## config.mk

```make
export PLATFORM = asap7
export DESIGN_NAME = fifo_uart_tx
export DESIGN_NICKNAME = d
export VERILOG_FILES = /design/src/rtl/fifo_uart_tx.sv
export SDC_FILE = /design/constraint.sdc
export NUM_CORES = 1
export LEC_CHECK = 0
export BUFFER_PORTS_ARGS = -buffer_cell BUFx2_ASAP7_75t_R
export CORE_AREA = 1 1 7.3 7.5
export CORNER = WC
export DETAILED_ROUTE_END_ITERATION = 8
export DIE_AREA = 0 0 8.3 8.5
export HOLD_SLACK_MARGIN = 2.0
export PLACE_DENSITY = 0.78
export SLEW_MARGIN = 10
export SYNTH_ARGS = -nofsm -noshare
export SYNTH_HDL_FRONTEND = slang
export SYNTH_SLANG_ARGS = --single-unit
```

## constraint.sdc

```tcl
# times in ps, capacitances in fF
create_clock -name clk -period 320 [get_ports clk]
set_input_delay 32 -clock clk [delete_from_list [all_inputs] [get_ports clk]]
set_output_delay 32 -clock clk [all_outputs]
set_load 5 [all_outputs]
```

## src/rtl/fifo_uart_tx.sv

```systemverilog
`default_nettype none
// +--------------------------------------------------------------------------+
// | fifo_uart_tx : pops bytes from an 8-bit synchronous FIFO and sends each  |
// |                one as a UART frame (start, 8 data LSB-first, [even      |
// |                parity], 1 or 2 stop bits).                              |
// | Revision     : 1.0 - initial release                                     |
// +--------------------------------------------------------------------------+
module fifo_uart_tx #(
  parameter int CLKS_PER_BIT = 16,
  parameter int PARITY_EN    = 0,
  parameter int STOP_BITS    = 1
) (
  input  logic       clk,
  input  logic       reset,
  input  logic       i_fifo_empty,
  output logic       o_fifo_rd_en,
  input  logic [7:0] i_fifo_data,
  output logic       o_tx,
  output logic       o_busy,
  output logic       o_frame_done
);

  // One spare bit so the counter also spans two stop bits.
  localparam int CW = $clog2(CLKS_PER_BIT) + 1;

  localparam logic [CW-1:0] c_BIT_LAST  = CW'(CLKS_PER_BIT - 1);
  localparam logic [CW-1:0] c_STOP_LAST = CW'(STOP_BITS * CLKS_PER_BIT - 1);
  localparam logic [CW-1:0] c_STOP_PRE  = CW'(STOP_BITS * CLKS_PER_BIT - 2);

  typedef enum logic [2:0] {
    S_IDLE   = 3'd0,
    S_FETCH  = 3'd1,
    S_START  = 3'd2,
    S_DATA   = 3'd3,
    S_PARITY = 3'd4,
    S_STOP   = 3'd5
  } state_t;

  state_t          r_state;
  logic [CW-1:0]   r_baud;
  logic [2:0]      r_bit_idx;
  logic [7:0]      r_shift;
  logic            r_parity;
  logic            r_tx;
  logic            r_busy;
  logic            r_frame_done;

  // The pop must reach the FIFO in the IDLE cycle itself so its registered
  // data_out is valid during FETCH; reset gates it so no byte is lost to reset.
  assign o_fifo_rd_en = (r_state == S_IDLE) && !i_fifo_empty && !reset;

  assign o_tx         = r_tx;
  assign o_busy       = r_busy;
  assign o_frame_done = r_frame_done;

  always_ff @(posedge clk) begin
    if (reset) begin
      r_state      <= S_IDLE;
      r_baud       <= '0;
      r_bit_idx    <= '0;
      r_shift      <= '0;
      r_parity     <= 1'b0;
      r_tx         <= 1'b1;
      r_busy       <= 1'b0;
      r_frame_done <= 1'b0;
    end else begin
      case (r_state)
        S_IDLE: begin
          r_tx <= 1'b1;
          if (!i_fifo_empty) begin
            r_state <= S_FETCH;
            r_busy  <= 1'b1;
          end
        end
        S_FETCH: begin
          r_shift   <= i_fifo_data;
          r_parity  <= ^i_fifo_data;
          r_bit_idx <= '0;
          r_baud    <= '0;
          r_tx      <= 1'b0;
          r_state   <= S_START;
        end
        S_START: begin
          if (r_baud == c_BIT_LAST) begin
            r_baud  <= '0;
            r_tx    <= r_shift[0];
            r_state <= S_DATA;
          end else begin
            r_baud <= r_baud + CW'(1);
          end
        end
        S_DATA: begin
          if (r_baud == c_BIT_LAST) begin
            r_baud    <= '0;
            r_shift   <= {1'b0, r_shift[7:1]};
            r_bit_idx <= r_bit_idx + 3'd1;
            if (r_bit_idx == 3'd7) begin
              if (PARITY_EN != 0) begin
                r_tx    <= r_parity;
                r_state <= S_PARITY;
              end else begin
                r_tx    <= 1'b1;
                r_state <= S_STOP;
              end
            end else begin
              r_tx <= r_shift[1];
            end
          end else begin
            r_baud <= r_baud + CW'(1);
          end
        end
        S_PARITY: begin
          if (r_baud == c_BIT_LAST) begin
            r_baud  <= '0;
            r_tx    <= 1'b1;
            r_state <= S_STOP;
          end else begin
            r_baud <= r_baud + CW'(1);
          end
        end
        S_STOP: begin
          r_tx <= 1'b1;
          if (r_baud == c_STOP_LAST) begin
            r_baud       <= '0;
            r_busy       <= 1'b0;
            r_frame_done <= 1'b0;
            r_state      <= S_IDLE;
          end else begin
            r_baud       <= r_baud + CW'(1);
            r_frame_done <= (r_baud == c_STOP_PRE);
          end
        end
        default: begin
          r_state <= S_IDLE;
          r_tx    <= 1'b1;
          r_busy  <= 1'b0;
        end
      endcase
    end
  end

endmodule
`default_nettype wire
```

# After elaboration in Yosys (flattened, before gate mapping)

Cells that the tools add are included.

Register bits: 22
Output and inout bits: 4

Add/sub/neg operators: 2
Equality and inequality tests: 14
Muxes and demuxes: 22
Bitwise logic cells: 1
Reduce and logical (&&, ||, !) cells: 13

Operators with widths:

| cell                | number |
|---|---|
| $mux 3              | 7 |
| $pmux 3 s6          | 1 |
| $pmux 8 s2          | 1 |
| $ne 2x2->1 const B  | 6 |
| $eq 5x4->1 const B  | 2 |
| $pmux 5 s2          | 1 |
| $eq 3x3->1 const B  | 3 |
| $mux 8              | 1 |
| $reduce_or 4->1     | 2 |
| $mux 1              | 7 |
| $eq 3x2->1 const B  | 2 |
| $pmux 3 s2          | 1 |
| $reduce_and 3->1    | 2 |
| $reduce_and 6->1    | 1 |
| $add 5x1->5 const B | 1 |
| $mux 5              | 1 |
| $pmux 1 s4          | 1 |
| $reduce_bool 2->1   | 2 |
| $add 3x1->3 const B | 1 |
| $eq 3x1->1 const B  | 1 |
| $logic_not 3->1     | 1 |
| $pmux 1 s3          | 1 |
| $logic_and 1x1->1   | 2 |
| $logic_not 1->1     | 2 |
| other kinds (2)     | 2 |

# Logic depth before layout (Yosys ltp)

Gate-level depths: netlist (run 1).

Word-level depth: 4
Gate-level depth with buffers: 7
Depth with buffers taken out: 4

# Least setup slack after synthesis (run 1)

OpenSTA, ideal clock, no wires.

Path type: reg-to-reg
Start point: register r_baud[2]
End point: register r_shift[2]
Arrival time: 318.5 ps
Path slack: -6.5 ps
Cell stages (with the launch flop): 7
Clock period less this slack: 326.5 ps
Cell sequence: DFFHQNx1 > NOR2x1 > AO31x2 > BUFx12f > AO21x1 > OA211x2 > BUFx6f

Cells in the longest elaborated chain, start to end: 3

RTL lines:

| element                    | RTL line | text |
|---|---|---|
| start, declared            | 40       | `logic [CW-1:0] r_baud;` |
| start signal, assigned     | 89       | `r_baud <= r_baud + CW'(1);` |
| start signal, assigned     | 109      | `r_baud <= r_baud + CW'(1);` |
| start signal, assigned     | 118      | `r_baud <= r_baud + CW'(1);` |
| $eq 5x4->1                 | 93       | `if (r_baud == c_BIT_LAST) begin` |
| $ne 2x2->1 (no line)       | --       |  |
| $reduce_and 2->1 (no line) | --       |  |
| end signal, assigned       | 76       | `r_shift <= i_fifo_data;` |
| end signal, assigned       | 95       | `r_shift <= {1'b0, r_shift[7:1]};` |
| end, declared              | 42       | `logic [7:0] r_shift;` |

No other way between the ends.
A chain may end at the register's enable or synchronous reset.

# Final worst setup path (run 1)

Start point: register r_state[1]
End point: register r_shift[3]

Cells in the longest elaborated chain, start to end: 3

RTL lines:

| element                                                          | RTL line | text |
|---|---|---|
| start, declared                                                  | 39       | `state_t r_state;` |
| start signal, assigned                                           | 58       | `r_state <= S_IDLE;` |
| start signal, assigned                                           | 71       | `r_state <= S_FETCH;` |
| start signal, assigned                                           | 81       | `r_state <= S_START;` |
| $eq 3x2->1 / $eq 3x1->1 (equally long branches)                  | 67       | `case (r_state)` |
| $ne 2x2->1 (no line) / $reduce_bool 2->1 (equally long branches) | --       |  |
| $reduce_and 2->1 (no line)                                       | --       |  |

Several ways; a longest one is shown, not always the timed one.

==> results of run 1 <==
## flip-flops by register name, summed over array words and instances, names as in the netlist
| register | count |
|---|---|
| r_state | 3 |
| o_busy | 1 |
| r_bit_idx | 3 |
| o_tx | 1 |
| r_shift | 8 |
| o_frame_done | 1 |
| r_baud | 5 |
## path summary, 6_finish.rpt
kind,from,to,depth (start not counted)
max,r_state[1],r_shift[3],6
min,reset,r_shift[7],3
max reg2reg,r_state[1],r_shift[3],6
min reg2reg,r_shift[7],r_shift[7],2
## through the flow
stage	hold slack, ps	setup slack [ps]	util (%)
3_5_place_dp	89.7	-5.86	57.9
3_3_place_gp	88.7	0.389	57.9
5_1_grt	14.4	-30.9	63.7
2_1_floorplan	61.0	-3.79	-
6_report	14.8	-23.2	63.7
4_1_cts	15.9	-20.9	61.5
## cell type report
type	count	area [µm²]
clock buffer	4	0.335
tap	46	1.34
timing repair buffer	45	4.04
sequential	22	6.42
fill	193	14.1
multi-input combinational	107	11.6
inverter	21	1.02
## power by group through the flow
stage                     clock, mW  combinational, mW  sequential [mW]
after floorplan                   0             0.0318           0.0729
after global placement            0             0.0320           0.0733
after detailed placement          0             0.0326           0.0733
after CTS                    0.0322             0.0363           0.0703
after global routing         0.0343             0.0401           0.0707
final                        0.0327             0.0387           0.0705
## cells by family (layout without fill, tap and decap cells)
| group | count (synthesis) | after routing | share of synthesized area (%) |
|---|---|---|---|
| buffers and inverters | 38 | 70 | 14.8 |
| AO/OA/AOI/OAI | 49 | 50 | 26.3 |
| flip-flops | 22 | 22 | 31.5 |
| XOR/XNOR | 2 | 2 | 1.72 |
| AND/OR/NAND/NOR | 54 | 55 | 25.6 |
## worst max-delay path: stages (launching register included)
cell      delay [ps]
DFFHQNx1         104
BUFx6f            49
NOR2x2            35
BUFx6f            37
AND3x1            37
AO21x1            24
OA211x2           37
## placed cells by master, fill, tap and decap left out, drive strengths merged
cell type  synthesis  final
BUF               17     49
OR5                3      3
OAI21              1      1
AND3              11     11
OA21               3      3
OR4                5      5
OA211             12     12
NAND2              9     10
OR2                4      4
OR3                7      7
NOR2               6      6
INV               21     21
AND5               3      3
XOR2               1      1
AND2               4      4
AO21              21     21
XNOR2              1      1
AO32               1      1
AO31               1      2
AND4               2      2
AOI211             3      3
AOI21              7      7
DFFHQN            22     22
## per-layer routing
layer  up-vias  share of wire (%)  GRT usage [%]  wire [µm]
M7           -                  0              0          0
M6           0                  0              0          0
M5           0                2.2           2.11          9
M4           8                8.2           1.79         34
M3          93                 54           16.7        224
M2         862                 35           14.8        146
M1         641                  -              -          -
## repair_timing
action	4_1_cts	5_1_grt
pin swaps	6	8
setup buffers	5	4
gates cloned	0	2
hold buffers	1	0
endpoints found under the setup margin	11	21
hold endpoints to repair	1	0
gates resized for setup	17	13
==> impl_results.md, run 1 <==
- Status: finished, violations left
- Violated checks: negative setup slack
- DP Area: roughly 23 µm²
- Min cycle time layout: between 300 and 400 ps
- CP Data Required Time: 375 ps
- Crit. End Element: flip-flop
- Psw: 0.0409 mW
- Most numerous cell in the Yosys netlist: DFFHQNx1
- Gpl congestion: 0.495
- Top cells by area, synth: DFFHQNx1 (32%), AO21x1 (9.0%), OA211x2 (6.9%)
- Fmax: 2910 MHz
- Sink Count: 22
- Clk buf depth: 2
- Pwr Total: around 0.14 mW
- # IOs: 15
- R2R setup slack: -23 ps
- Async set-reset flop share out of synthesis: 0%
- Final hold violation count: 0
- RSZ-0062 raised after global routing: true
- Final nets: 211
- Share of cells above drive strength 1: 43.7%
- First drt pass iteration count: 2
- Clock power share: 23.0%
- Leak: 323 nW
- Post-synthesis sequential area ratio: 31.5%
- Worst EP arrival: 398 ps
- Yosys cell types: 32
- Post-synthesis cell area: approximately 20 µm²
- Synth Net Count: ~180
- Sequential share of power: 49.7%
- Synth Warn #: 1
- Vias in the first global route: 1506
- Port bufs: 14
- Initial Util: 52.3%
- Drt drc: 0
- Rows: 23
- Setup Viol. Count Final: 14
- Area grow syn2layout: 21.9%
- Vias per cell: 6.55
- Worst-Skew Late Latency: 73 ps
- VDD IR max: between 2 and 2.5 mV
- Placed insts: 230
- Pins Over Slew Limit: 0
- Max-Cap Viols: 0
- Avg Inst Size Synth: 0.123 µm²
- WL final: 414 µm
- Mapped Cells: 165
- H-tree depth: 1
- CTS tree: built
- Combinational share of power: a little over a quarter
- Most instantiated cells after synthesis: DFFHQNx1 (22), AO21x1 (21), INVx1 (20)
- Core ar.: 38.9 µm²
- Pin count of the biggest net entering global routing: 13
- Crit path max fanout: 11
- Least-Margin Pin Slew: 111 ps
- Setup TNS: -193 ps
- Tightest Hold Check Type: in2reg
- Max-slew headroom: 65.2%
- Die width: 8.30 µm
- Largest area contributor in the netlist: DFFHQNx1
- DRT iter0 DRCs: 17
- Sw frac: 28.8%
- Die area: around 71 µm²
- Final Skew: 6.93 ps
- Hpwl dp: 283 µm
- Finished Cell Area: about 25 µm²
- GRT Total Usage: 7.36%
- Post-Layout Cell Count: 245
- Internal power: 0.101 mW
- Critical Path Start Type: flip-flop
- Critical path class: reg2reg
- Pwr/cell area: 5720 nW/µm²
- Gr ovfl total: 0
- Root Buffer Master: BUFx2
- Vias: 1604
- Most used DFF post-synth: DFFHQNx1
- Worst-path clk slew: 63 ps
- Top-area cell type share of the netlist area: 31.5%
- Period utilisation layout: 107%
- Final ANT Viol Nets: 0
- First-pass GRT wire length: 652 µm
- Num CTS Buffers: 3
- Antenna Cells: 0
- Flip-flop and latch count after synthesis: 22
- Final worst setup slack: -23.2 ps
- DR WL/cell: 1.69 µm
- Die H: 8.50 µm
Note: power is estimated with default switching activity, not from simulation.
==> run 2, diff against run 1 <==
Settings changed: BUFFER_PORTS_ARGS -buffer_cell BUFx2_ASAP7_75t_R to -buffer_cell BUFx3_ASAP7_75t_R.
==> run 2 against run 1 <==
Net effect:
- the flow still finishes with violations (negative setup slack)
- die area did not move
- combinational power shrank 4%
- register-to-register slack got worse by 3 ps
- power fell by 1.6%
- sequential share of layout area is 0.50 points higher
- count of clock-buffer cells in the layout unchanged
- final cell count decreased by 0.41%
- clock skew rose by 0.50 ps
- setup slack worse by 9.2 ps
- via count decreased by 1.8%
- critical path type is now reg2out
==> impl_results.md, run 2 (synthesized netlist as in run 1, its figures left out) <==
- Status: finished, violations left
- Violated checks: negative setup slack
- Max-Cap Viols: 0
- FF-to-FF Start: r_state[1]
- Hpwl dp: 276 µm
- Slowest stage delay, CP: 98 ps
- Vias per cell: 6.45
- Placed insts: 229
- Rows: 23
- Worst-Skew Late Latency: around 70 ps
- Pwr/cell area: roughly 5700 nW/µm²
- Gr ovfl total: 0
- Critical path's slowest cell: DFFHQNx1
- Setup TNS: -262 ps
- Highest Signal Layer: M5
- Final worst setup slack: -32.4 ps
- Critical Path Start Type: flip-flop
- Fmax: 2840 MHz
- Num CTS Buffers: 3
- Port bufs: 14
- Vias in the first global route: 1501
- M2 WL: between 100 and 150 µm
- Reg area: 6.42 µm²
- Pin count of the biggest net entering global routing: 17
- Crit path max fanout: 2
- Largest register FFs: 8
- Final core utilization: 62.5%
- Die H: 8.50 µm
- Final hold violation count: 0
- Pins Over Slew Limit: 0
- Setup Viol. Count Final: 16
- Gpl congestion: 0.495
- VDD IR max: 2.21 mV
- Largest Register: r_shift
- Commonest non-fill, non-tap cells in the layout: BUFx3 (23), DFFHQNx1 (22), AO21x1 (21)
- R2R cell count: 5
- CP Buf/Inv Count: 2
- Critical path class: reg2out
- First-pass GRT wire length: 652 µm
- Tightest Hold Check Type: in2reg
- Min-delay src: reset
- Root Buffer Master: BUFx2
- Multi-input logic area: 11.3 µm²
- Drt drc: 0
- Worst Hold Path EP: r_shift[7]
- Area grow syn2layout: 19.6%
- Min cycle time layout: 352 ps
- Leak: roughly 320 nW
- Crit path max-delay family: flip-flops
- Period utilisation layout: 110%
- Crit. End Element: output port
- Vias: 1575
- CTS tree: built
- Final nets: 210
- Max-slew headroom: 65.7%
- GRT Total Usage: between 7 and 8%
- Antenna Cells: 0
- Initial Util: around 52%
- Setup crit start: r_state[2]
- Core ar.: 38.9 µm²
- Worst-path clk slew: 62 ps
- WL final: 402 µm
- RSZ-0062 raised after global routing: true
- DRT iter0 DRCs: 37
- CP Data Required Time: 288 ps
- Worst EP arrival: between 300 and 400 ps
- First drt pass iteration count: 4
- Die area: 70.6 µm²
- M3 Routed Length: around 210 µm
- Least-Margin Pin Slew: 110 ps
- Clk buf depth: 2
- DR WL/cell: between 1.5 and 2 µm
- R2R setup slack: -26 ps
- Post-Layout Cell Count: 244
- H-tree depth: 1
- Hold Crit Depth: 3
- # IOs: 15
- Biggest regs: r_shift x8, r_baud x5
- # fillers: between 200 and 250
- Final Skew: 7.43 ps
- Most common cell after layout, fill and taps aside: BUFx3
- CP Cell Sequence: AND3x1, BUFx3, AND3x1, BUFx3
- R2R Path End: r_baud[3]
- Die width: 8.30 µm
- Final ANT Viol Nets: 0
- DR WL M4: about 34 µm
- Share of cells above drive strength 1: 42.4%
- Sink Count: 22
run 2: what timing repair did:
action	4_1_cts	5_1_grt
setup endpoints to repair	11	21
resized for setup	7	10
setup buffers	8	4
cloned	0	1
hold endpoints to repair	1	0
hold buffers	1	0
pin swaps	5	6
run 2: routing by layer:
metal	GRT usage, %	vias up
M7	0	-
M2	14.8	839
M1	-	638
M4	1.79	8
M5	1.47	0
M3	16.9	90
M6	0	0
run 2: where the power goes:
group / switching, mW / internal, mW / leakage (nW)
clock network: 0.0200 / 0.0120 / 4.71
logic: 0.0178 / 0.0191 / 254
registers: 0.00181 / 0.0686 / 58.4
total: 0.0396 / 0.0997 / 317
run 2: metrics by stage:
stage          power (mW)  hold slack (ps)  setup WS (ps)  instance area [µm²]
5_1_grt             0.143             11.8          -38.7                 24.3
3_5_place_dp        0.106             87.9          -8.78                 22.6
3_3_place_gp        0.106             86.3          0.434                 22.6
6_report            0.140             13.3          -32.4                 24.3
2_1_floorplan       0.105             61.0          -3.79                 20.4
4_1_cts             0.139             11.2          -44.7                 23.9
run 2: layout make-up:
| cell class | instances | area share, % |
|---|---|---|
| Multi-Input combinational cell | 106 | 46.5 |
| Inverter | 21 | 4.08 |
| Sequential cell | 22 | 26.4 |
| Timing Repair Buffer | 45 | 16.1 |
| Clock buffer | 4 | 1.38 |
| Tap cell | 46 | 5.52 |
run 2: worst max-delay path by stage:
stage	endpoint	slack (ps)	cells after the start
after floorplan	r_bit_idx[2]	-4	4
after global placement	r_state[0]	0.4	5
after detailed placement	r_state[0]	-9	5
after CTS	o_fifo_rd_en	-45	5
after global routing	o_fifo_rd_en	-39	4
final	o_fifo_rd_en	-32	4
run 2: tightest hold or removal path: stages:
cell and delay (ps):
BUFx3 19, BUFx2 44, AOI21x1 19
==> run 3, diff against run 2 <==
Settings changed: CELL_PAD_IN_SITES_DETAIL_PLACEMENT from default to 1, CELL_PAD_IN_SITES_GLOBAL_PLACEMENT from default to 2, CORE_AREA 1 1 7.3 7.5 to 1 1 8.9 9.1, DIE_AREA 0 0 8.3 8.5 to 0 0 9.9 10.1, PLACE_DENSITY 0.78 to 0.76.
==> run 3 against run 2 <==
Net effect:
- the run still ends with negative setup slack unresolved
- count of clock-buffer cells in the layout unchanged
- final area increased by 6.0%
- sequential share of layout area shrank 1.5 points
- clock skew rose by 0.95 ps
- clock power increased by 2%
- via count up 6.8%
- first-iteration DRC count is 14% lower
- power increased by 4.4%
- sequential power about the same
- setup slack lost 7.2 ps
- critical endpoint unchanged
- largest cell class unchanged
==> impl_results.md, run 3 (synthesized netlist as in run 1, its figures left out) <==
- Status: finished, violations left
- Violated checks: negative setup slack
- Critical Path Start Type: flip-flop
- First-pass GRT wire length: 708 µm
- Slowest stage delay, CP: 101 ps
- Least-Margin Pin Slew: 104 ps
- Tightest Hold Check Type: in2reg
- Setup crit start: r_state[2]
- Num CTS Buffers: 3
- Largest register FFs: 8
- Most common cell after layout, fill and taps aside: BUFx2
- Final worst setup slack: -39.6 ps
- Core ar.: 61.3 µm²
- Finished Cell Area: ~26 µm²
- Rows: 29
- Worst hold slack: roughly 10 ps
- GRT Total Usage: approximately 5.6%
- Root Buffer Master: BUFx2
- Die area: 100 µm²
- Max-Cap Viols: 0
- Initial Util: roughly 33%
- M3 Routed Length: approximately 250 µm
- Clk buf depth: 2
- Max-slew headroom: 67.4%
- Share of cells above drive strength 1: 44.4%
- CP Buf/Inv Count: 2
- Antenna Cells: 0
- Commonest non-fill, non-tap cells in the layout: BUFx2 (28), DFFHQNx1 (22), AO21x1 (21)
- Period utilisation layout: 112%
- Worst EP arrival: 328 ps
- H-tree depth: 1
- CP Data Required Time: 288 ps
- Crit. End Element: output port
- Vias: 1682
- Area grow syn2layout: 26.7%
- DR WL/cell: 1.83 µm
- Sink Count: 22
- Crit path max-delay family: flip-flops
- First drt pass iteration count: 4
- CTS tree: built
- Final nets: 219
- Critical path's slowest cell: DFFHQNx1
- VDD IR max: 1.48 mV
- Pins Over Slew Limit: 0
- M2 WL: a little under 200 µm
- Min-delay src: reset
- Final ANT Viol Nets: 0
- Largest Register: r_shift
- FF-to-FF Start: r_state[2]
- Fmax: between 2000 and 3000 MHz
- Worst-path clk slew: 65 ps
- Pin count of the biggest net entering global routing: 17
- RSZ-0062 raised after global routing: true
- DRT iter0 DRCs: 32
- Gpl congestion: 0.504
- Vias in the first global route: 1523
- Highest Signal Layer: M5
- Vias per cell: around 6.3
- Min cycle time layout: between 300 and 400 ps
- Pwr Total: 0.146 mW
- Die width: 9.90 µm
- DR WL M4: 27 µm
- Pwr/cell area: 5650 nW/µm²
- Biggest regs: r_shift x8, r_baud x5
- Port bufs: 14
- WL final: 484 µm
- Leak: 334 nW
- Final core utilization: between 40% and 50%
- DP Area: 23.0 µm²
- # IOs: 15
- Hpwl dp: 323 µm
- Crit path max fanout: 3
- Final Skew: between 8 and 9 ps
- Setup Viol. Count Final: 20
- Gr ovfl total: 0
- DP Worst Slack: -11.7 ps
- Final hold violation count: 0
- Critical path class: reg2out
- Worst-Skew Late Latency: 74 ps
- Drt drc: 0
- CP Cell Sequence: AND3x1, BUFx3, AND3x1, BUFx3
- Die H: 10.1 µm
run 3: final cells by class:
class	instances	area, µm²
fill	402	35.5
multi-input combinational	107	11.5
sequential	22	6.42
timing repair buffer	53	4.91
tap	58	1.69
inverter	21	0.962
clock buffer	4	0.335
run 3: worst register-to-register path, stage by stage, from the launching register on:
cell and delay [ps]:
DFFHQNx1 102, BUFx2 54, BUFx2 50, OR3x1 55, OA211x2 54, AOI21x1 21
run 3: path summary, 6_finish.rpt:
kind              depth (start not counted)           end  slack [ps]
setup / recovery                          4  o_fifo_rd_en         -40
setup reg to reg                          5    r_state[0]         -33
hold / removal                            3     r_baud[2]          10
hold reg to reg                           2    r_shift[7]          98
run 3: what timing repair did:
item	4_1_cts	5_1_grt
resized for setup	4	16
endpoints found under the hold margin	1	0
setup endpoints to repair	18	22
gates cloned	0	3
pin swaps	1	12
hold buffers	1	0
setup buffers	6	12
run 3: power breakdown:
group / total [mW] / internal (mW) / switching, mW
logic: 0.0425 / 0.0229 / 0.0193
registers: 0.0706 / 0.0686 / 0.00189
clock network: 0.0327 / 0.0120 / 0.0207
total: 0.146 / 0.103 / 0.0419
run 3: metrics by stage:
| stage | cells | TNS [ps] |
|---|---|---|
| finish | 265 | -344 |
| CTS | 252 | -711 |
| detailed placement | 241 | -63.3 |
| global route | 265 | -558 |
| floorplan | 165 | -20.0 |
| global placement | 241 | -35.9 |
run 3: metal layers:
layer / global-route usage [%] / up-vias
M1: - / 659
M2: 11.8 / 941
M3: 12.3 / 71
M4: 1.30 / 11
M5: 1.55 / 0
M6: 0 / 0
M7: 0 / -
